The PDK used here is IHP SG13G2 with a modified .lib file: the timing, capacitance and power values were changed, while the .lef, .gds and wire RC files are unchanged. All results below are for the modified .lib, and differ from what the original PDK gives.

===== src/rtl/rv32_mem_pkg.sv =====
// Shared definitions for the RV32 load/store byte-lane path.
// Holds the access-size encoding used on st_sel (and the load byte unit),
// the beat state encoding, and small helpers for size decode.
package rv32_mem_pkg;

    typedef enum logic [2:0] {
        SZ_W = 3'd0,
        SZ_H = 3'd1,
        SZ_B = 3'd2
    } size_e;

    typedef enum logic [1:0] {
        IDLE  = 2'd0,
        BEAT0 = 2'd1,
        BEAT1 = 2'd2
    } state_e;

    // Byte mask for an access size, right-justified. Illegal sizes give 0,
    // so nothing downstream can enable a lane for them.
    function automatic logic [3:0] size_mask(input logic [2:0] sel);
        logic [3:0] m;
        case (sel)
            SZ_W:    m = 4'b1111;
            SZ_H:    m = 4'b0011;
            SZ_B:    m = 4'b0001;
            default: m = 4'b0000;
        endcase
        return m;
    endfunction

    function automatic logic size_legal(input logic [2:0] sel);
        return (sel == SZ_W) || (sel == SZ_H) || (sel == SZ_B);
    endfunction

endpackage


===== src/rtl/store_align.sv =====
// Combinational lane aligner for stores.
// Ports:
//   i_data  [31:0] store operand, right-justified
//   i_off   [1:0]  byte offset within the word
//   i_size  [2:0]  access size (SZ_W/SZ_H/SZ_B)
//   i_beat         0 = first word, 1 = spill into the next word
//   o_wdata [31:0] lane-aligned data for the selected beat (disabled lanes 0)
//   o_be    [3:0]  byte enables for the selected beat
//   o_split        access crosses a word boundary
module store_align
    import rv32_mem_pkg::*;
(
    input  logic [31:0] i_data,
    input  logic [1:0]  i_off,
    input  logic [2:0]  i_size,
    input  logic        i_beat,
    output logic [31:0] o_wdata,
    output logic [3:0]  o_be,
    output logic        o_split
);

    logic [3:0]  w_mask;
    logic [31:0] w_data_masked;
    logic [7:0]  w_be_wide;
    logic [63:0] w_data_wide;

    // Shifting into a double-width window puts beat 0 in the low half and
    // the spill-over beat in the high half, so both beats share one shifter.
    always_comb begin
        w_mask        = size_mask(i_size);
        w_data_masked = i_data & {{8{w_mask[3]}}, {8{w_mask[2]}},
                                  {8{w_mask[1]}}, {8{w_mask[0]}}};
        w_be_wide     = {4'b0000, w_mask} << i_off;
        w_data_wide   = {32'h0, w_data_masked} << {i_off, 3'b000};
        o_split       = |w_be_wide[7:4];
        if (i_beat) begin
            o_be    = w_be_wide[7:4];
            o_wdata = w_data_wide[63:32];
        end else begin
            o_be    = w_be_wide[3:0];
            o_wdata = w_data_wide[31:0];
        end
    end

endmodule


===== src/rtl/store_unit.sv =====
// Store unit: accepts one store from the pipeline, aligns it to byte lanes
// and issues one or two word-aligned write beats to memory.
//
//   state | meaning
//   IDLE  | ready for a new request
//   BEAT0 | first (or only) word beat outstanding
//   BEAT1 | spill-over beat into the next word outstanding
//
// Ports:
//   clk, rst_n                  clock, async active-low reset
//   st_valid/st_ready           request handshake
//   st_addr, st_data, st_sel    byte address, right-justified data, size
//   mem_req/mem_gnt             write beat handshake
//   mem_addr, mem_wdata, mem_be word address, lane data, byte enables
//   st_done                     pulse after the final beat is granted
//   st_err                      pulse after an illegal size is accepted
module store_unit
    import rv32_mem_pkg::*;
#(
    parameter int DATA_WIDTH = 32,
    parameter int ADDR_WIDTH = 32
) (
    input  logic                    clk,
    input  logic                    rst_n,
    input  logic                    st_valid,
    output logic                    st_ready,
    input  logic [ADDR_WIDTH-1:0]   st_addr,
    input  logic [DATA_WIDTH-1:0]   st_data,
    input  logic [2:0]              st_sel,
    output logic                    mem_req,
    input  logic                    mem_gnt,
    output logic [ADDR_WIDTH-1:0]   mem_addr,
    output logic [DATA_WIDTH-1:0]   mem_wdata,
    output logic [DATA_WIDTH/8-1:0] mem_be,
    output logic                    st_done,
    output logic                    st_err
);

    state_e                r_state;
    logic [ADDR_WIDTH-1:0] r_addr;
    logic [DATA_WIDTH-1:0] r_data;
    logic [2:0]            r_sel;
    logic                  r_done;
    logic                  r_err;

    state_e                w_state_nxt;
    logic                  w_done_nxt;
    logic                  w_err_nxt;
    logic                  w_accept;
    logic [ADDR_WIDTH-1:0] w_base;
    logic [DATA_WIDTH-1:0] w_wdata;
    logic [DATA_WIDTH/8-1:0] w_be;
    logic                  w_split;

    store_align u_align (
        .i_data  (r_data),
        .i_off   (r_addr[1:0]),
        .i_size  (r_sel),
        .i_beat  (r_state == BEAT1),
        .o_wdata (w_wdata),
        .o_be    (w_be),
        .o_split (w_split)
    );

    assign w_accept = st_valid && st_ready;
    assign w_base   = {r_addr[ADDR_WIDTH-1:2], 2'b00};

    always_ff @(posedge clk or negedge rst_n) begin
        if (!rst_n) begin
            r_state <= IDLE;
            r_addr  <= '0;
            r_data  <= '0;
            r_sel   <= '0;
            r_done  <= 1'b0;
            r_err   <= 1'b0;
        end else begin
            r_state <= w_state_nxt;
            r_done  <= w_done_nxt;
            r_err   <= w_err_nxt;
            if (w_accept) begin
                r_addr <= st_addr;
                r_data <= st_data;
                r_sel  <= st_sel;
            end
        end
    end

    always_comb begin
        w_state_nxt = r_state;
        w_done_nxt  = 1'b0;
        w_err_nxt   = 1'b0;
        st_ready    = 1'b0;
        mem_req     = 1'b0;
        case (r_state)
            IDLE: begin
                st_ready = 1'b1;
                if (st_valid) begin
                    if (size_legal(st_sel)) begin
                        w_state_nxt = BEAT0;
                    end else begin
                        w_err_nxt = 1'b1;
                    end
                end
            end
            BEAT0: begin
                mem_req = 1'b1;
                if (mem_gnt) begin
                    if (w_split) begin
                        w_state_nxt = BEAT1;
                    end else begin
                        w_state_nxt = IDLE;
                        w_done_nxt  = 1'b1;
                    end
                end
            end
            BEAT1: begin
                mem_req = 1'b1;
                if (mem_gnt) begin
                    w_state_nxt = IDLE;
                    w_done_nxt  = 1'b1;
                end
            end
            default: w_state_nxt = IDLE;
        endcase
    end

    // Memory-side outputs are decoded from registered state only, so they
    // hold steady across a stalled beat and drop to zero the moment reset
    // asserts.
    always_comb begin
        mem_addr  = '0;
        mem_wdata = '0;
        mem_be    = '0;
        if (mem_req) begin
            mem_addr  = (r_state == BEAT1) ? (w_base + ADDR_WIDTH'(4)) : w_base;
            mem_wdata = w_wdata;
            mem_be    = w_be;
        end
    end

    assign st_done = r_done;
    assign st_err  = r_err;

endmodule


===== config.mk =====
export PLATFORM = ihp-sg13g2
export DESIGN_NAME = store_unit
export DESIGN_NICKNAME = d
export VERILOG_FILES = /design/src/rtl/rv32_mem_pkg.sv /design/src/rtl/store_align.sv /design/src/rtl/store_unit.sv
export SDC_FILE = /design/constraint.sdc
export NUM_CORES = 1
export LEC_CHECK = 0
export ABC_AREA = 1
export BUFFER_PORTS_ARGS = -buffer_cell sg13g2_buf_4
export CAP_MARGIN = 20
export CORE_ASPECT_RATIO = 1.2
export CORE_MARGIN = 20
export CORE_UTILIZATION = 35
export DETAILED_ROUTE_END_ITERATION = 7
export LIB_FILES = /design/modified/sg13g2_stdcell_typ_1p20V_25C.lib
export PLACE_DENSITY = 0.59
export REMOVE_ABC_BUFFERS = 1
export SLEW_MARGIN = 20
export SYNTH_ARGS = -nofsm -noshare
export SYNTH_HDL_FRONTEND = slang
export SYNTH_HIERARCHICAL = 1
export SYNTH_SLANG_ARGS = --single-unit

===== constraint.sdc =====
create_clock -name clk -period 2.3 [get_ports clk]
set_input_delay 0.23 -clock clk [delete_from_list [all_inputs] [get_ports clk]]
set_output_delay 0.23 -clock clk [all_outputs]
set_load 0.02 [all_outputs]

===== ihp-sg13g2_excerpts/config.mk =====
# Excerpt of ihp-sg13g2/config.mk
# A value set with ?= is a default, which the design's own settings replace.
export DONT_USE_CELLS += \
sg13g2_lgcp_1 \
sg13g2_sighold \
sg13g2_slgcp_1 \
sg13g2_dfrbp_2
export CORE_MARGIN ?= 17.5
export PLACE_DENSITY ?= 0.65
export MIN_ROUTING_LAYER    ?= Metal2
export MAX_ROUTING_LAYER    ?= Metal5

===== ihp-sg13g2_excerpts/tech.lef =====
# Excerpt of ihp-sg13g2/lef/sg13g2_tech.lef
LAYER Metal2
  TYPE ROUTING ;
  DIRECTION VERTICAL ;
  PITCH 0.48 ;
  WIDTH 0.20 ;
END Metal2
LAYER Metal3
  TYPE ROUTING ;
  DIRECTION HORIZONTAL ;
  PITCH 0.42 ;
  WIDTH 0.20 ;
END Metal3
LAYER Metal4
  TYPE ROUTING ;
  DIRECTION VERTICAL ;
  PITCH 0.48 ;
  WIDTH 0.20 ;
END Metal4
LAYER Metal5
  TYPE ROUTING ;
  DIRECTION HORIZONTAL ;
  PITCH 0.42 ;
  WIDTH 0.20 ;
END Metal5
# Excerpt of ihp-sg13g2/lef/sg13g2_stdcell.lef
SITE CoreSite
  CLASS CORE ;
  SIZE 0.48 BY 3.78 ;
END CoreSite

===== ihp-sg13g2_excerpts/setRC.tcl =====
# Excerpt of ihp-sg13g2/setRC.tcl
# Resistance in kohm and capacitance in pF, per um of wire. Final timing uses extracted values instead.
set_layer_rc -layer Metal2 -resistance 2.53519E-03 -capacitance 1.69121E-04
set_layer_rc -layer Metal3 -resistance 1.54329E-03 -capacitance 1.82832E-04
set_layer_rc -layer Metal4 -resistance 6.31424E-04 -capacitance 1.66454E-04
set_layer_rc -layer Metal5 -resistance 6.84051E-04 -capacitance 8.57431E-05
set_wire_rc -signal -resistance 2.07259E-03 -capacitance 1.73072E-04
set_wire_rc -clock -resistance 2.48603E-03 -capacitance 1.44812E-04

===== ihp-sg13g2_excerpts/modified/cells.lib =====
/* modified .lib: these are not the original PDK's values */
/* An excerpt, not the whole library; the values are the modified ones that the flow read. It holds,
   for a selection of cell families, the type with the most total area after synthesis of run 1. It
   also covers part of the worst setup path after synthesis of run 1. Some of that path's arcs have
   their delay table, with only the index points near the path's slews and loads. Further tables are
   examples, with their first few index points only. Everything else is left out. */
/* /design/modified/sg13g2_stdcell_typ_1p20V_25C.lib (modified) */
library (sg13g2_stdcell_typ_1p20V_25C) {
  delay_model : table_lookup;
  capacitive_load_unit (1,pf);
  leakage_power_unit : "1pW";
  time_unit : "1ns";
  voltage_unit : "1V";
  nom_voltage : 1.2;
  power_lut_template (POWER_7x7ds1) {
    variable_1 : input_transition_time;
    variable_2 : total_output_net_capacitance;
  }
  lu_table_template (TIMING_DELAY_7x7ds1) {
    variable_1 : input_net_transition;
    variable_2 : total_output_net_capacitance;
  }
  power_lut_template (passive_POWER_7x1ds1) {
    variable_1 : input_transition_time;
  }
  cell (sg13g2_a21oi_1) {
    area : 9.072;
    cell_leakage_power : 112.187;
    pin (Y) {
      direction : "output";
      function : "!((A1*A2)+B1)";
      timing () {
        related_pin : "A1";
        timing_sense : negative_unate;
        timing_type : combinational;
        cell_rise (TIMING_DELAY_7x7ds1) {
          index_1 ("0.0186, 0.0966");
          index_2 ("0.001, 0.0234");
          values ( \
            "0.0534776, 0.203721", \
            "0.0828185, 0.240725" \
          );
        }
      }
    }
    pin (A1) {
      direction : "input";
      capacitance : 0.00355643;
      rise_capacitance : 0.00352339;
      fall_capacitance : 0.00358947;
    }
    pin (A2) {
      direction : "input";
      capacitance : 0.0035984;
      rise_capacitance : 0.00365307;
      fall_capacitance : 0.00354373;
    }
    pin (B1) {
      direction : "input";
      capacitance : 0.00339638;
      rise_capacitance : 0.00347958;
      fall_capacitance : 0.00331319;
    }
  }
  cell (sg13g2_and2_1) {
    area : 9.072;
    cell_leakage_power : 104.584;
    pin (X) {
      direction : "output";
      function : "(A*B)";
      timing () {
        related_pin : "B";
        timing_sense : positive_unate;
        timing_type : combinational;
        cell_rise (TIMING_DELAY_7x7ds1) {
          index_1 ("0.174, 0.3294");
          index_2 ("0.001, 0.0234");
          values ( \
            "0.12286, 0.19369", \
            "0.153264, 0.226618" \
          );
        }
      }
    }
    pin (A) {
      direction : "input";
      capacitance : 0.00231373;
      rise_capacitance : 0.00231538;
      fall_capacitance : 0.00231207;
    }
    pin (B) {
      direction : "input";
      capacitance : 0.00230787;
      rise_capacitance : 0.00235644;
      fall_capacitance : 0.00225929;
    }
  }
  cell (sg13g2_buf_1) {
    area : 7.2576;
    cell_leakage_power : 93.7694;
    pin (X) {
      direction : "output";
      function : "A";
      timing () {
        related_pin : "A";
        timing_sense : positive_unate;
        timing_type : combinational;
        cell_rise (TIMING_DELAY_7x7ds1) {
          index_1 ("0.0186, 0.0966, 0.174");
          index_2 ("0.001, 0.0234");
          values ( \
            "0.0596411, 0.138378", \
            "0.0995692, 0.179074", \
            "0.124546, 0.204935" \
          );
        }
      }
    }
    pin (A) {
      direction : "input";
      capacitance : 0.0024671;
      rise_capacitance : 0.00249908;
      fall_capacitance : 0.00243511;
    }
  }
  cell (sg13g2_dfrbpq_1) {
    area : 48.9888;
    cell_leakage_power : 393.097;
    pin (Q) {
      direction : "output";
      function : "IQ";
      timing () {
        related_pin : "CLK";
        timing_sense : non_unate;
        timing_type : rising_edge;
        cell_rise (TIMING_DELAY_7x7ds1) {
          index_1 ("0.0186, 0.0966");
          index_2 ("0.001, 0.0234");
          values ( \
            "0.234468, 0.332334", \
            "0.290824, 0.389553" \
          );
        }
      }
    }
    pin (CLK) {
      direction : "input";
      capacitance : 0.00227114;
      rise_capacitance : 0.00243487;
      fall_capacitance : 0.00208012;
      internal_power () {
        rise_power (passive_POWER_7x1ds1) {
          index_1 ("0.0186, 0.0966, 0.174");
          values ( \
            "0.0128143, 0.0123662, 0.0123968" \
          );
        }
      }
    }
    pin (D) {
      direction : "input";
      capacitance : 0.00116409;
      rise_capacitance : 0.00115581;
      fall_capacitance : 0.00117237;
    }
    pin (RESET_B) {
      direction : "input";
      capacitance : 0.00417106;
      rise_capacitance : 0.0041792;
      fall_capacitance : 0.00416427;
    }
    ff (IQ,IQN) {
      clear : "RESET_B'";
      clocked_on : "CLK";
      next_state : "D";
    }
  }
  cell (sg13g2_inv_1) {
    area : 5.4432;
    cell_leakage_power : 50.4026;
    pin (Y) {
      direction : "output";
      function : "!(A)";
      timing () {
        related_pin : "A";
        timing_sense : negative_unate;
        timing_type : combinational;
        cell_fall (TIMING_DELAY_7x7ds1) {
          index_1 ("0.0966, 0.174");
          index_2 ("0.001, 0.0234");
          values ( \
            "0.0718284, 0.213309", \
            "0.0912363, 0.27493" \
          );
        }
      }
    }
    pin (A) {
      direction : "input";
      capacitance : 0.00338359;
      rise_capacitance : 0.00344466;
      fall_capacitance : 0.00332254;
    }
  }
  cell (sg13g2_mux2_1) {
    area : 18.144;
    cell_leakage_power : 150.267;
    pin (X) {
      direction : "output";
      function : "(!S*A0)+(S*A1)";
      timing () {
        related_pin : "A0";
        timing_sense : positive_unate;
        timing_type : combinational;
        cell_rise (TIMING_DELAY_7x7ds1) {
          index_1 ("0.0186, 0.0966, 0.174");
          index_2 ("0.001, 0.0234, 0.039");
          values ( \
            "0.132974, 0.251837, 0.32655", \
            "0.192748, 0.312171, 0.387047", \
            "0.233424, 0.35435, 0.429466" \
          );
        }
      }
      internal_power () {
        related_pin : "S";
        rise_power (POWER_7x7ds1) {
          index_1 ("0.0186, 0.0966");
          index_2 ("0.001, 0.0234");
          values ( \
            "0.0142505, 0.0148481", \
            "0.0141071, 0.0146744" \
          );
        }
      }
    }
    pin (A0) {
      direction : "input";
      capacitance : 0.00297519;
      rise_capacitance : 0.00302062;
      fall_capacitance : 0.00292975;
    }
    pin (A1) {
      direction : "input";
      capacitance : 0.00308653;
      rise_capacitance : 0.00313178;
      fall_capacitance : 0.00304128;
    }
    pin (S) {
      direction : "input";
      capacitance : 0.00540383;
      rise_capacitance : 0.00545335;
      fall_capacitance : 0.00535431;
    }
  }
  cell (sg13g2_nand2_1) {
    area : 7.2576;
    cell_leakage_power : 90.9951;
    pin (Y) {
      direction : "output";
      function : "!(A*B)";
      timing () {
        related_pin : "A";
        timing_sense : negative_unate;
        timing_type : combinational;
        cell_fall (TIMING_DELAY_7x7ds1) {
          index_1 ("0.0966, 0.174, 0.3294");
          index_2 ("0.001, 0.0234");
          values ( \
            "0.0968641, 0.303046", \
            "0.120364, 0.368192", \
            "0.152501, 0.470594" \
          );
        }
      }
    }
    pin (A) {
      direction : "input";
      capacitance : 0.00323224;
      rise_capacitance : 0.00327896;
      fall_capacitance : 0.00318553;
    }
    pin (B) {
      direction : "input";
      capacitance : 0.00333549;
      rise_capacitance : 0.00346755;
      fall_capacitance : 0.00320342;
    }
  }
  cell (sg13g2_nor2_1) {
    area : 7.2576;
    cell_leakage_power : 54.7295;
    pin (Y) {
      direction : "output";
      function : "!(A+B)";
      internal_power () {
        related_pin : "B";
        rise_power (POWER_7x7ds1) {
          index_1 ("0.0186, 0.0966, 0.174");
          index_2 ("0.001, 0.0234");
          values ( \
            "0.00287702, 0.00341514", \
            "0.00276958, 0.0030889", \
            "0.00296805, 0.00306041" \
          );
        }
      }
    }
    pin (A) {
      direction : "input";
      capacitance : 0.00279743;
      rise_capacitance : 0.00277121;
      fall_capacitance : 0.00282365;
    }
    pin (B) {
      direction : "input";
      capacitance : 0.00268554;
      rise_capacitance : 0.00275335;
      fall_capacitance : 0.00261771;
    }
  }
  cell (sg13g2_nor2b_1) {
    area : 9.072;
    pin (Y) {
      direction : "output";
      function : "!(A+!B_N)";
      timing () {
        related_pin : "B_N";
        timing_sense : positive_unate;
        timing_type : combinational;
        cell_rise (TIMING_DELAY_7x7ds1) {
          index_1 ("0.0186, 0.0966");
          index_2 ("0.001, 0.0234, 0.039, 0.0648");
          values ( \
            "0.0956145, 0.270255, 0.389682, 0.587011", \
            "0.140221, 0.31519, 0.434984, 0.632513" \
          );
        }
        cell_fall (TIMING_DELAY_7x7ds1) {
          index_1 ("0.0966, 0.174, 0.3294");
          index_2 ("0.001, 0.0234");
          values ( \
            "0.122791, 0.196168", \
            "0.150362, 0.225044", \
            "0.188589, 0.266763" \
          );
        }
      }
    }
    pin (A) {
      direction : "input";
      capacitance : 0.0026896;
      rise_capacitance : 0.00275759;
      fall_capacitance : 0.00262161;
    }
    pin (B_N) {
      direction : "input";
      capacitance : 0.00208466;
      rise_capacitance : 0.00211244;
      fall_capacitance : 0.00205688;
    }
  }
  cell (sg13g2_o21ai_1) {
    area : 9.072;
    cell_leakage_power : 120.308;
    pin (Y) {
      direction : "output";
      function : "!((A1+A2)*B1)";
      timing () {
        related_pin : "A1";
        timing_sense : negative_unate;
        timing_type : combinational;
        cell_rise (TIMING_DELAY_7x7ds1) {
          index_1 ("0.0186, 0.0966, 0.174");
          index_2 ("0.001, 0.0234, 0.039");
          values ( \
            "0.114967, 0.384638, 0.569292", \
            "0.163999, 0.440375, 0.625516", \
            "0.19588, 0.488076, 0.673894" \
          );
        }
      }
    }
    pin (A1) {
      direction : "input";
      capacitance : 0.00313554;
      rise_capacitance : 0.00322169;
      fall_capacitance : 0.0030494;
    }
    pin (A2) {
      direction : "input";
      capacitance : 0.00310676;
      rise_capacitance : 0.00328061;
      fall_capacitance : 0.0029329;
    }
    pin (B1) {
      direction : "input";
      capacitance : 0.00298496;
      rise_capacitance : 0.00306865;
      fall_capacitance : 0.00290127;
    }
  }
  cell (sg13g2_tielo) {
    area : 7.2576;
    cell_leakage_power : 38.1797;
    pin (L_LO) {
      direction : "output";
      function : "0";
    }
  }
  cell (sg13g2_xnor2_1) {
    area : 14.5152;
    cell_leakage_power : 202.558;
    pin (Y) {
      direction : "output";
      function : "!(A^B)";
      timing () {
        related_pin : "A";
        timing_sense : non_unate;
        timing_type : combinational;
        cell_rise (TIMING_DELAY_7x7ds1) {
          index_1 ("0.0186, 0.0966");
          index_2 ("0.001, 0.0234");
          values ( \
            "0.0571159, 0.195736", \
            "0.0860347, 0.229512" \
          );
        }
      }
    }
    pin (A) {
      direction : "input";
      capacitance : 0.00494718;
      rise_capacitance : 0.00497638;
      fall_capacitance : 0.00491797;
    }
    pin (B) {
      direction : "input";
      capacitance : 0.00447771;
      rise_capacitance : 0.00449646;
      fall_capacitance : 0.00445897;
    }
  }
}

# results with the modified .lib
The excerpt's cells in the synthesized netlist of run 1
- cells by type (library cell ; number ; area (um^2)):
    dfrbpq_1 ; 71 ; 3478.2
    nor2_1 ; 130 ; 943.5
    mux2_1 ; 46 ; 834.6
    nor2b_1 ; 61 ; 553.4
    inv_1 ; 89 ; 484.4
    a21oi_1 ; 50 ; 453.6
    nand2_1 ; 45 ; 326.6
    and2_1 ; 25 ; 226.8
    buf_1 ; 29 ; 210.5
    xnor2_1 ; 2 ; 29.0
    o21ai_1 ; 1 ; 9.1
    tielo ; 1 ; 7.3
    types not in the excerpt (16) ; 97 ; 1003.3
    all cells ; 647 ; 8560.3

Slew, load and delay along the worst setup path after synthesis of run 1
No wires, ideal clock.
- kind: reg2out
- launch clock arrival: 0.0000 ns
- arc by arc (library cell ; timing arc ; edge in and out ; input transition (ns) ; fanout ; load (pF) ; arc delay (ns)):
    dfrbpq_1 ; CLK -> Q ; rise -> rise ; 0.0000 ; 5 ; 0.0127 ; 0.2721
    nor2b_1 ; B_N -> Y ; rise -> rise ; 0.0932 ; 8 ; 0.0251 ; 0.3266
    and2_1 ; B -> X ; rise -> rise ; 0.2994 ; 1 ; 0.0025 ; 0.1523
    buf_1 ; A -> X ; rise -> rise ; 0.0322 ; 9 ; 0.0217 ; 0.1395
    inv_1 ; A -> Y ; rise -> fall ; 0.1164 ; 2 ; 0.0082 ; 0.1258
    nor2_2 ; A -> Y ; fall -> rise ; 0.0889 ; 10 ; 0.0334 ; 0.2172
    nand2_1 ; A -> Y ; rise -> fall ; 0.2099 ; 1 ; 0.0021 ; 0.1402
    nor2b_1 ; B_N -> Y ; fall -> fall ; 0.1041 ; 1 ; 0.0033 ; 0.1331
    inv_1 ; A -> Y ; fall -> rise ; 0.0380 ; 1 ; 0.0021 ; 0.0522
    nor2b_1 ; B_N -> Y ; rise -> rise ; 0.0382 ; 1 ; 0.0200 ; 0.2550
- data arrival time: 1.8139 ns
- required time: 2.0700 ns
- slack: 0.2561 ns

# results with the modified .lib
==> impl_results.md, run 1 <==
* Status: finished, violations left
* Violated checks: fanout limit, setup timing
* Least-Margin Pin Slew at 0.351 ns
* CP Capture Type: output port
* MaxCap Viol Count at 0
* Max Freq at 0.410 GHz
* Yosys cell types at 28
* Worst setup path category: reg -> out
* Routed Antenna Nets at 0
* Crit path required time at 2.07 ns
* CTS Sinks at 71
* Final non-filler cell total at 909
* Dpl cells at 828
* Crit. Startpoint: r_state[0]
* Antenna violations before repair at 0
* Placer Congestion at 0.556
* Initial DRC Count at 324
* Setup crit start kind: register
* Worst setup margin at -0.137 ns
* Fillers at 1336
* IO Count at 143
* Final hold vios at 0
* CP Max Fanout at 4
* HP Start: st_addr[10]
* Area growth, synth to finish at 56.4%
* DRT Pass-1 Iters at 4
* Mapped Avg Cell Area at 13.2 um2
* Setup Skew at 0.00803 ns
* Tap Cells at 0
* Synth area leader: dfrbpq_1
* Ratio of cells with drive above 1 in the final layout at 0.438
* CP most frequent cell: and3_2
* Critical path cell sequence: inv_4 -> and4_2 -> and3_2 -> and3_2 -> nand2_2 -> nor3_1 -> buf_1 -> xnor2_1 -> nor2_1 -> buf_4
* Std-Cell Rows at 44
* Pin count of the biggest net entering global routing at 17
* Total grt overflow at 0
* Worst rel slew slack at 0.860
* Worst-skew pair later-pin latency at 0.38 ns
* Min Hold Slack at 0.0951 ns
* First-pass GRT wire length at 34.1 mm
* CTS Buf Count at 17
* Post-CTS Hold Buffers at 0
* Leak at 534 nW
* Period utilization at 1.06
* Drt wl/cell at 25.7 um
* PD cells at 502 nW/um2
* Core region area at 23700 um2
* Die Area at 38600 um2
* Crit path depth at 10
* Reg2Reg Depth at 6
* R2R Setup Slk at 0.48 ns
* Post-synth top area share at 0.406
* Port bufs at 140
* Cell family with most CP delay: simple AND/OR/NAND/NOR gates
* Max Slew Vio Count at 0
* Sequential area share after synthesis at 0.406
* Peak supply drop at 0.0120 V
* Minimum clock period after layout at 2.44 ns
* Synth Instances at 647
* Crit path buffers/inverters at 3
* Setup TNS at -0.797 ns
* Path category of the worst min-delay check: in -> reg
* Avg Vias per Cell at 5.51
* Via count at 5013
* Post-Route WL at 23.4 mm
* Pins over their fanout limit at 1
* Worst r2r src: r_state[0]
* Synthesized area at 8560 um2
* CP Capture Point: mem_addr[17]
* Clock buffer depth at 2
* Ant diodes at 0
* #FFs+latches synth at 71
* R2r endpoint: r_data[22]
* CTS tree: done
* Critical Path Max Stage Delay at 0.30 ns
* Setup WS pre-CTS at 0.0240 ns
* Clock transition at path regs at 0.04 ns
* Main area contributors after synthesis: dfrbpq_1, nor2_1, mux2_1
* RSZ-0062 raised after global routing: true
* CTS root buf: buf_8
* Gr usage total at 0.0780
* Slowest cell on crit path: dfrbpq_2
* Yosys warns at 4
* Die extent in x at 183 um
* Nets at 973
* Initial cell density of the core at 0.361
* Residual DRC at 0
* Hpwl dp at 17.4 mm
* Vias in the first global route at 5104
* Arrival @ worst endpoint at 2.21 ns
* Final setup fails at 13
* Height of the die at 211 um
* Htree depth at 4
==> worst min-delay path, stage by stage <==
cell	delay (ns)
buf_4	0.07
nor2_1	0.08
a21oi_1	0.04
==> layout by cell type, fill, tap and decap left out, drive strengths merged <==
cell type	count
nor2	134
buf	293
xnor2	2
a22oi	2
inv	94
and3	11
and2	26
nor4	2
and4	3
o21ai	1
a21oi	50
nor3	62
tielo	2
dfrbpq	71
mux2	46
nor2b	62
nand2	48
==> synth_stat cells <==
library cell	instances
nor2b_2	1
and3_2	2
nand2_2	3
mux2_1	46
nor3_1	60
buf_2	1
tielo	1
inv_2	4
inv_4	1
nand2_1	45
dfrbpq_1	71
and4_1	1
o21ai_1	1
buf_8	2
nor2_2	4
nor3_2	2
a22oi_1	2
a21oi_1	50
and2_2	1
nor2b_1	61
and3_1	9
nor2_1	130
and4_2	2
xnor2_1	2
and2_1	25
nor4_1	2
buf_1	29
inv_1	89
==> cell families after synthesis <==
family	count (synthesis)	share of synthesized area
mux	46	0.0975
buf+inv	126	0.0924
xor+xnor	2	0.00339
other cells	1	0.000848
simple gates	348	0.343
flops	71	0.406
compound gates	53	0.0566
==> sequential cells by signal, indices dropped and copies added, names as in the netlist <==
signal,flops
r_addr,32
r_data,32
r_sel,3
r_state,2
st_done,1
st_err,1
==> worst min-delay path by stage <==
stage / to / slack (ns) / cells after the start
finish: r_addr[10] / 0.1 / 3
global route: r_addr[14] / 0.08 / 3
CTS: r_addr[12] / 0.07 / 3
detailed placement: r_addr[14] / 0.48 / 2
global placement: r_addr[14] / 0.47 / 2
floorplan: r_addr[0] / 0.38 / 0
==> layer usage <==
metal | track usage | vias to the layer above | wire (um)
Metal1 | - | 2605 | -
Metal2 | 0.207 | 2242 | 13200
Metal3 | 0.114 | 166 | 9090
Metal4 | 0.00104 | 0 | 1110
Metal5 | 0 | - | 0
==> report_power, final <==
part	switching [mW]	internal [mW]
registers	0.135	2.28
logic	0.711	1.13
clock network	0.445	2.02
total	1.29	5.43
==> cell type report <==
type	instances	area, um2	area share
Timing Repair Buffer	267	3530	0.264
Multi-Input combinational cell	449	4970	0.371
Sequential cell	71	3500	0.261
Clock buffer	26	815	0.0609
Tie cell	2	14.5	0.00108
Inverter	94	562	0.0420
==> through the flow <==
stage	util	area (um2)	power, mW
6_report	0.565	13400	6.72
5_1_grt	0.565	13400	6.94
4_1_cts	0.518	12300	6.46
3_5_place_dp	0.460	10900	3.83
3_3_place_gp	0.460	10900	3.82
2_1_floorplan	-	8300	3.30
==> timing repair <==
| action | CTS | global route |
|---|---|---|
| endpoints found under the hold margin | 0 | 0 |
| pin swaps | 9 | 41 |
| resized for setup | 64 | 191 |
| endpoints found under the setup margin | 66 | 58 |
| setup buffers | 33 | 26 |
Power figures use the tool's default switching activity.
==> run 2: changes to the inputs <==
--- a/config.mk
+++ b/config.mk
@@ -10,10 +10,10 @@
 export CAP_MARGIN = 20
 export CORE_ASPECT_RATIO = 1.2
 export CORE_MARGIN = 20
-export CORE_UTILIZATION = 35
+export CORE_UTILIZATION = 55
 export DETAILED_ROUTE_END_ITERATION = 7
 export LIB_FILES = /design/modified/sg13g2_stdcell_typ_1p20V_25C.lib
-export PLACE_DENSITY = 0.59
+export PLACE_DENSITY = 0.85
 export REMOVE_ABC_BUFFERS = 1
 export SLEW_MARGIN = 20
 export SYNTH_ARGS = -nofsm -noshare
# results with the modified .lib
==> run 2 against run 1 <==
The run still ends with fanout limit, setup timing unresolved. Sequential share of layout area up 0.20 points. Register-to-register slack worse by 0.26 ns. First-iteration DRC count up 51%. Power down 13%. Die area down 30%. Clock power down 43%. Core utilization up 32 points. Maximum frequency down 3.6%. Via count up 16%. Critical path depth up 1. Largest power group is now sequential cells.
==> impl_results.md, run 2 (synthesis results as in run 1) <==
* Status: finished, violations left (unchanged)
* Violated checks: fanout limit, setup timing (unchanged)
* Worst setup margin at -0.228 ns (was -0.137 ns)
* RSZ-0062 raised after global routing: true (unchanged)
* Core region area at 15000 um2 (was 23700 um2)
* Residual DRC at 0 (unchanged)
* CTS tree: done (unchanged)
* Via count at 5835 (was 5013)
* Least-Margin Pin Slew at 0.346 ns (was 0.351 ns)
* Commonest non-fill, non-tap cell in the layout: buf_4 (unchanged)
* MaxCap Viol Count at 0 (unchanged)
* Pin count of the biggest net entering global routing at 17 (unchanged)
* Fillers at 407 (was 1336)
* Height of the die at 177 um (was 211 um)
* Tap Cells at 0 (unchanged)
* Std-Cell Rows at 35 (was 44)
* Pins over their fanout limit at 1 (unchanged)
* Top Registers: r_addr (32), r_data (32), r_sel (3) (unchanged)
* Die extent in x at 154 um (was 183 um)
* CTS Sinks at 71 (unchanged)
* PD cells at 441 nW/um2 (was 502 nW/um2)
* Path category of the worst min-delay check: in -> reg (unchanged)
* Worst rel slew slack at 0.862 (was 0.860)
* Gr usage total at 0.113 (was 0.0780)
* Arrival @ worst endpoint at 2.30 ns (was 2.21 ns)
* Leak at 207 nW (was 534 nW)
* Min Hold Slack at 0.0441 ns (was 0.0951 ns)
* Minimum clock period after layout at 2.53 ns (was 2.44 ns)
* GR Util Metal4 at 0.00525 (was 0.00104)
* Placer Congestion at 0.588 (was 0.556)
* Finished Core Util at 0.886 (was 0.565)
* Ratio of cells with drive above 1 in the final layout at 0.469 (was 0.438)
* CP Max Fanout at 8 (was 4)
* Avg Vias per Cell at 6.38 (was 5.51)
* Final setup fails at 54 (was 13)
* Total grt overflow at 0 (unchanged)
* Worst-skew pair later-pin latency at 0.42 ns (was 0.38 ns)
* Vias in the first global route at 5113 (was 5104)
* Area growth, synth to finish at 55.2% (was 56.4%)
* Port bufs at 140 (unchanged)
* Grt Metal2 use at 0.306 (was 0.207)
* Initial cell density of the core at 0.571 (was 0.361)
* CTS Buf Count at 17 (unchanged)
* Most frequent cells in the layout: buf_4, buf_1, nor2_1 (was buf_4, nor2_1, buf_1)
* Global route hottest layer: Metal2 (unchanged)
* Final hold vios at 0 (unchanged)
* Final total power at 5.86 mW (was 6.72 mW)
* Final non-filler cell total at 915 (was 909)
* DRT Pass-1 Iters at 5 (was 4)
* Die Area at 27200 um2 (was 38600 um2)
* Metal3 usage at 0.160 (was 0.114)
* Drt wl/cell at 30.4 um (was 25.7 um)
* Ant diodes at 0 (unchanged)
* CP Capture Type: output port (unchanged)
* Nets at 979 (was 973)
* IO Count at 143 (unchanged)
* Period utilization at 1.10 (was 1.06)
* Crit path required time at 2.07 ns (about the same)
* First-pass GRT wire length at 34.9 mm (was 34.1 mm)
* Antenna violations before repair at 0 (unchanged)
* Initial DRC Count at 489 (was 324)
* Post-CTS Hold Buffers at 0 (unchanged)
* CTS root buf: buf_4 (was buf_8)
* Hpwl dp at 17.0 mm (was 17.4 mm)
* Clock transition at path regs at 0.04 ns (about the same)
* Worst setup path category: reg -> out (unchanged)
* Routed Antenna Nets at 0 (unchanged)
* Post-Route WL at 27.8 mm (was 23.4 mm)
* Max Slew Vio Count at 0 (unchanged)
* Setup WS pre-CTS at 0.143 ns (was 0.0240 ns)
* Max Freq at 0.396 GHz (was 0.410 GHz)
* Setup crit start kind: register (unchanged)
* Clock buffer depth at 2 (unchanged)
* Peak supply drop at 0.00693 V (was 0.0120 V)
* Setup Skew at 0.00686 ns (was 0.00803 ns)
* Htree depth at 4 (unchanged)
* Dpl cells at 826 (was 828)
[run 2: through the flow]
stage	cell area [um2]	TNS (ns)
after floorplan	8300	-200.40
after global placement	10900	0
after detailed placement	10900	0
after CTS	12100	-0.901
after global routing	13300	-12.21
final	13300	-5.66
[run 2: timing repair]
action                     4_1_cts  5_1_grt
pin swaps                       17       54
setup buffers                   39       28
gates resized for setup         92      204
setup endpoints to repair       59       65
[run 2: path summary, 6_finish.rpt]
check	from	end	slack, ns	depth (start not counted)
max	r_state[0]	mem_wdata[20]	-0.23	11
min	st_addr[18]	r_addr[18]	0.04	3
max reg2reg	r_state[0]	r_addr[4]	0.22	10
min reg2reg	r_addr[14]	r_addr[14]	0.51	2
max in group asynchronous	rst_n	r_data[12]	1.52	3
min in group asynchronous	rst_n	r_addr[26]	0.08	1
[run 2: where the power goes]
part / internal, mW / switching (mW)
Combinational: 1.18 / 0.826
Clock: 1.06 / 0.356
Sequential: 2.27 / 0.162
[run 2: metal layers]
layer	wire [um]	vias to the layer above	share of wire
Metal1	-	2617	-
Metal2	14000	2732	0.50
Metal3	10600	480	0.38
Metal4	3260	6	0.12
Metal5	21	-	0.00075
[run 2: critical path, stage by stage, from the launching register on]
cell      delay, ns
dfrbpq_2       0.30
buf_2          0.12
nor2b_2        0.18
and2_2         0.21
buf_8          0.11
nand2_2        0.10
buf_8          0.14
nor3_2         0.11
nor2_1         0.10
nand2_1        0.10
nor2b_1        0.21
buf_4          0.20
[run 2: cell type report]
type / count / area [um2] / share of cell area
clock buffers: 26 / 457 / 0.0344
inverters: 94 / 595 / 0.0448
multi-input cells: 449 / 5080 / 0.383
flip-flops and latches: 71 / 3500 / 0.263
tie cells: 2 / 14.5 / 0.00109
repair buffers: 273 / 3640 / 0.274
==> run 3: changes to the inputs <==
--- a/config.mk
+++ b/config.mk
@@ -14,7 +14,6 @@
 export DETAILED_ROUTE_END_ITERATION = 7
 export LIB_FILES = /design/modified/sg13g2_stdcell_typ_1p20V_25C.lib
 export PLACE_DENSITY = 0.85
-export REMOVE_ABC_BUFFERS = 1
 export SLEW_MARGIN = 20
 export SYNTH_ARGS = -nofsm -noshare
 export SYNTH_HDL_FRONTEND = slang
# results with the modified .lib
==> run 3 against run 2 <==
The flow still finishes with violations (fanout limit, setup timing). Critical path type unchanged. Hold slack lost 0.0010 ns. Power increased by 2.4%. Cell area up 1.9%. Largest power group unchanged.
==> impl_results.md, run 3 (synthesis results as in run 1) <==
* Status: finished, violations left (unchanged)
* Violated checks: fanout limit, setup timing (unchanged)
* Hpwl dp at 17.7 mm (was 17.0 mm)
* Post-Route WL at 30.1 mm (was 27.8 mm)
* PD cells at 443 nW/um2 (was 441 nW/um2)
* Clock buffer depth at 2 (unchanged)
* Tap Cells at 0 (unchanged)
* Routed Antenna Nets at 0 (unchanged)
* Dpl cells at 823 (was 826)
* Initial cell density of the core at 0.571 (unchanged)
* CTS Buf Count at 17 (unchanged)
* First-pass GRT wire length at 35.7 mm (was 34.9 mm)
* Period utilization at 1.13 (was 1.10)
* Placer Congestion at 0.563 (was 0.588)
* Setup Skew at 0.00643 ns (was 0.00686 ns)
* Worst rel slew slack at 0.853 (was 0.862)
* Die Area at 27200 um2 (unchanged)
* Most frequent cells in the layout: buf_4, nor2_1, buf_1 (was buf_4, buf_1, nor2_1)
* Area growth, synth to finish at 58.2% (was 55.2%)
* Vias in the first global route at 5158 (was 5113)
* Residual DRC at 0 (unchanged)
* Max Slew Vio Count at 0 (unchanged)
* Arrival @ worst endpoint at 2.37 ns (was 2.30 ns)
* Slowest cell on crit path: dfrbpq_2 (unchanged)
* Htree depth at 4 (unchanged)
* RSZ-0062 raised after global routing: true (unchanged)
* Die extent in x at 154 um (unchanged)
* Critical path cell sequence: inv_2 -> nor3_2 -> and3_2 -> and3_2 -> and4_2 -> and3_1 -> buf_2 -> and2_2 -> nor2_2 -> nor3_2 -> buf_4 (was buf_2 -> nor2b_2 -> and2_2 -> buf_8 -> nand2_2 -> buf_8 -> nor3_2 -> nor2_1 -> nand2_1 -> nor2b_1 -> buf_4)
* Avg Vias per Cell at 6.54 (was 6.38)
* Port bufs at 140 (unchanged)
* CTS tree: done (unchanged)
* Nets at 974 (was 979)
* Pin count of the biggest net entering global routing at 17 (unchanged)
* Final hold vios at 0 (unchanged)
* Core region area at 15000 um2 (unchanged)
* IO Count at 143 (unchanged)
* Commonest non-fill, non-tap cell in the layout: buf_4 (unchanged)
* Antenna violations before repair at 0 (unchanged)
* Minimum clock period after layout at 2.60 ns (was 2.53 ns)
* Gr usage total at 0.116 (was 0.113)
* Ant diodes at 0 (unchanged)
* Initial DRC Count at 490 (was 489)
* Final non-filler cell total at 910 (was 915)
* Critical Path Max Stage Delay at 0.31 ns (was 0.30 ns)
* Setup crit start kind: register (unchanged)
* Final setup fails at 58 (was 54)
* Least-Margin Pin Slew at 0.368 ns (was 0.346 ns)
* CTS root buf: buf_4 (unchanged)
* Peak supply drop at 0.00822 V (was 0.00693 V)
* Worst setup path category: reg -> out (unchanged)
* MaxCap Viol Count at 0 (unchanged)
* Pins over their fanout limit at 1 (unchanged)
* Fillers at 367 (was 407)
* CTS Sinks at 71 (unchanged)
* Leak at 209 nW (was 207 nW)
* Max Freq at 0.385 GHz (was 0.396 GHz)
* Worst setup margin at -0.296 ns (was -0.228 ns)
* CP Max Fanout at 3 (was 8)
* Total grt overflow at 0 (unchanged)
* Height of the die at 177 um (unchanged)
* Top Registers: r_addr (32), r_data (32), r_sel (3) (unchanged)
* DRT Pass-1 Iters at 4 (was 5)
* Worst-skew pair later-pin latency at 0.43 ns (was 0.42 ns)
* CP Capture Type: output port (unchanged)
* Via count at 5948 (was 5835)
* Clock transition at path regs at 0.04 ns (about the same)
* Drt wl/cell at 33.1 um (was 30.4 um)
* Std-Cell Rows at 35 (unchanged)
* Finished Core Util at 0.904 (was 0.886)
* Path category of the worst min-delay check: in -> reg (unchanged)
* Ratio of cells with drive above 1 in the final layout at 0.504 (was 0.469)
* Crit path required time at 2.07 ns (about the same)
==> run 3: changes by cell type in the layout (fill, tap and decap cells not counted), moves of 7 or more <==
cell | previous run | this run
buf_1 | 100 | 80
buf_8 | 61 | 68
buf_4 | 118 | 111
buf_2 | 19 | 30
inv_2 | 21 | 28
==> run 3: power by group <==
| group | switching, mW | internal [mW] | total (mW) |
|---|---|---|---|
| logic | 0.872 | 1.29 | 2.16 |
| clock network | 0.346 | 1.06 | 1.41 |
| registers | 0.160 | 2.27 | 2.43 |
==> run 3: path summary, 6_finish.rpt <==
check	start	to	slack, ns	cells past startpoint
worst max-delay path	r_addr[4]	mem_addr[24]	-0.30	11
max in group asynchronous	rst_n	r_data[25]	1.37	4
worst max register to register	r_state[0]	r_data[1]	0.32	6
worst min register to register	r_addr[29]	r_addr[29]	0.52	2
worst min-delay path	st_addr[12]	r_addr[12]	0.04	3
min in group asynchronous	rst_n	r_addr[26]	0.09	1
==> run 3: cell type report <==
type,instances,area [um2],area share
tie,2,14.5,0.00107
multi-input combinational,449,5150,0.380
inverter,94,590,0.0435
sequential,71,3490,0.258
timing repair buffer,268,3840,0.283
clock buffer,26,457,0.0338
==> run 3: routing by layer <==
metal | vias up | wire [um] | GRT usage | part of all wire
Metal1 | 2612 | - | - | -
Metal2 | 2792 | 14800 | 0.319 | 0.49
Metal3 | 538 | 10800 | 0.160 | 0.36
Metal4 | 6 | 4510 | 0.00644 | 0.15
Metal5 | - | 25 | 0 | 0.00083
==> run 3: worst max-delay path: cells and delay by family, from the launching register on <==
| kind | cells | cell delay, ns |
|---|---|---|
| buffers and inverters | 3 | 0.41 |
| DFF | 1 | 0.31 |
| and+or+nand+nor | 8 | 1.23 |
==> run 3: timing repair <==
| action | 4_1_cts | 5_1_grt |
|---|---|---|
| endpoints found under the hold margin | 0 | 0 |
| pin swaps | 13 | 46 |
| setup buffers | 37 | 29 |
| gates resized for setup | 77 | 255 |
| hold buffers | 0 | 0 |
| setup endpoints to repair | 55 | 62 |
==> run 3: per-stage QoR <==
step                power [mW]  hold WS [ns]  instance area, um2  setup WS (ns)  setup TNS (ns)
floorplan                 3.20         0.376                8570          0.256               0
global placement          3.80         0.466               10900          0.163               0
detailed placement        3.85         0.477               10900         0.0688               0
CTS                       5.38        0.0253               11900         -0.174           -1.56
global route              6.15        0.0250               13500         -0.413          -15.50
finish                    6.00        0.0431               13500         -0.296           -9.17
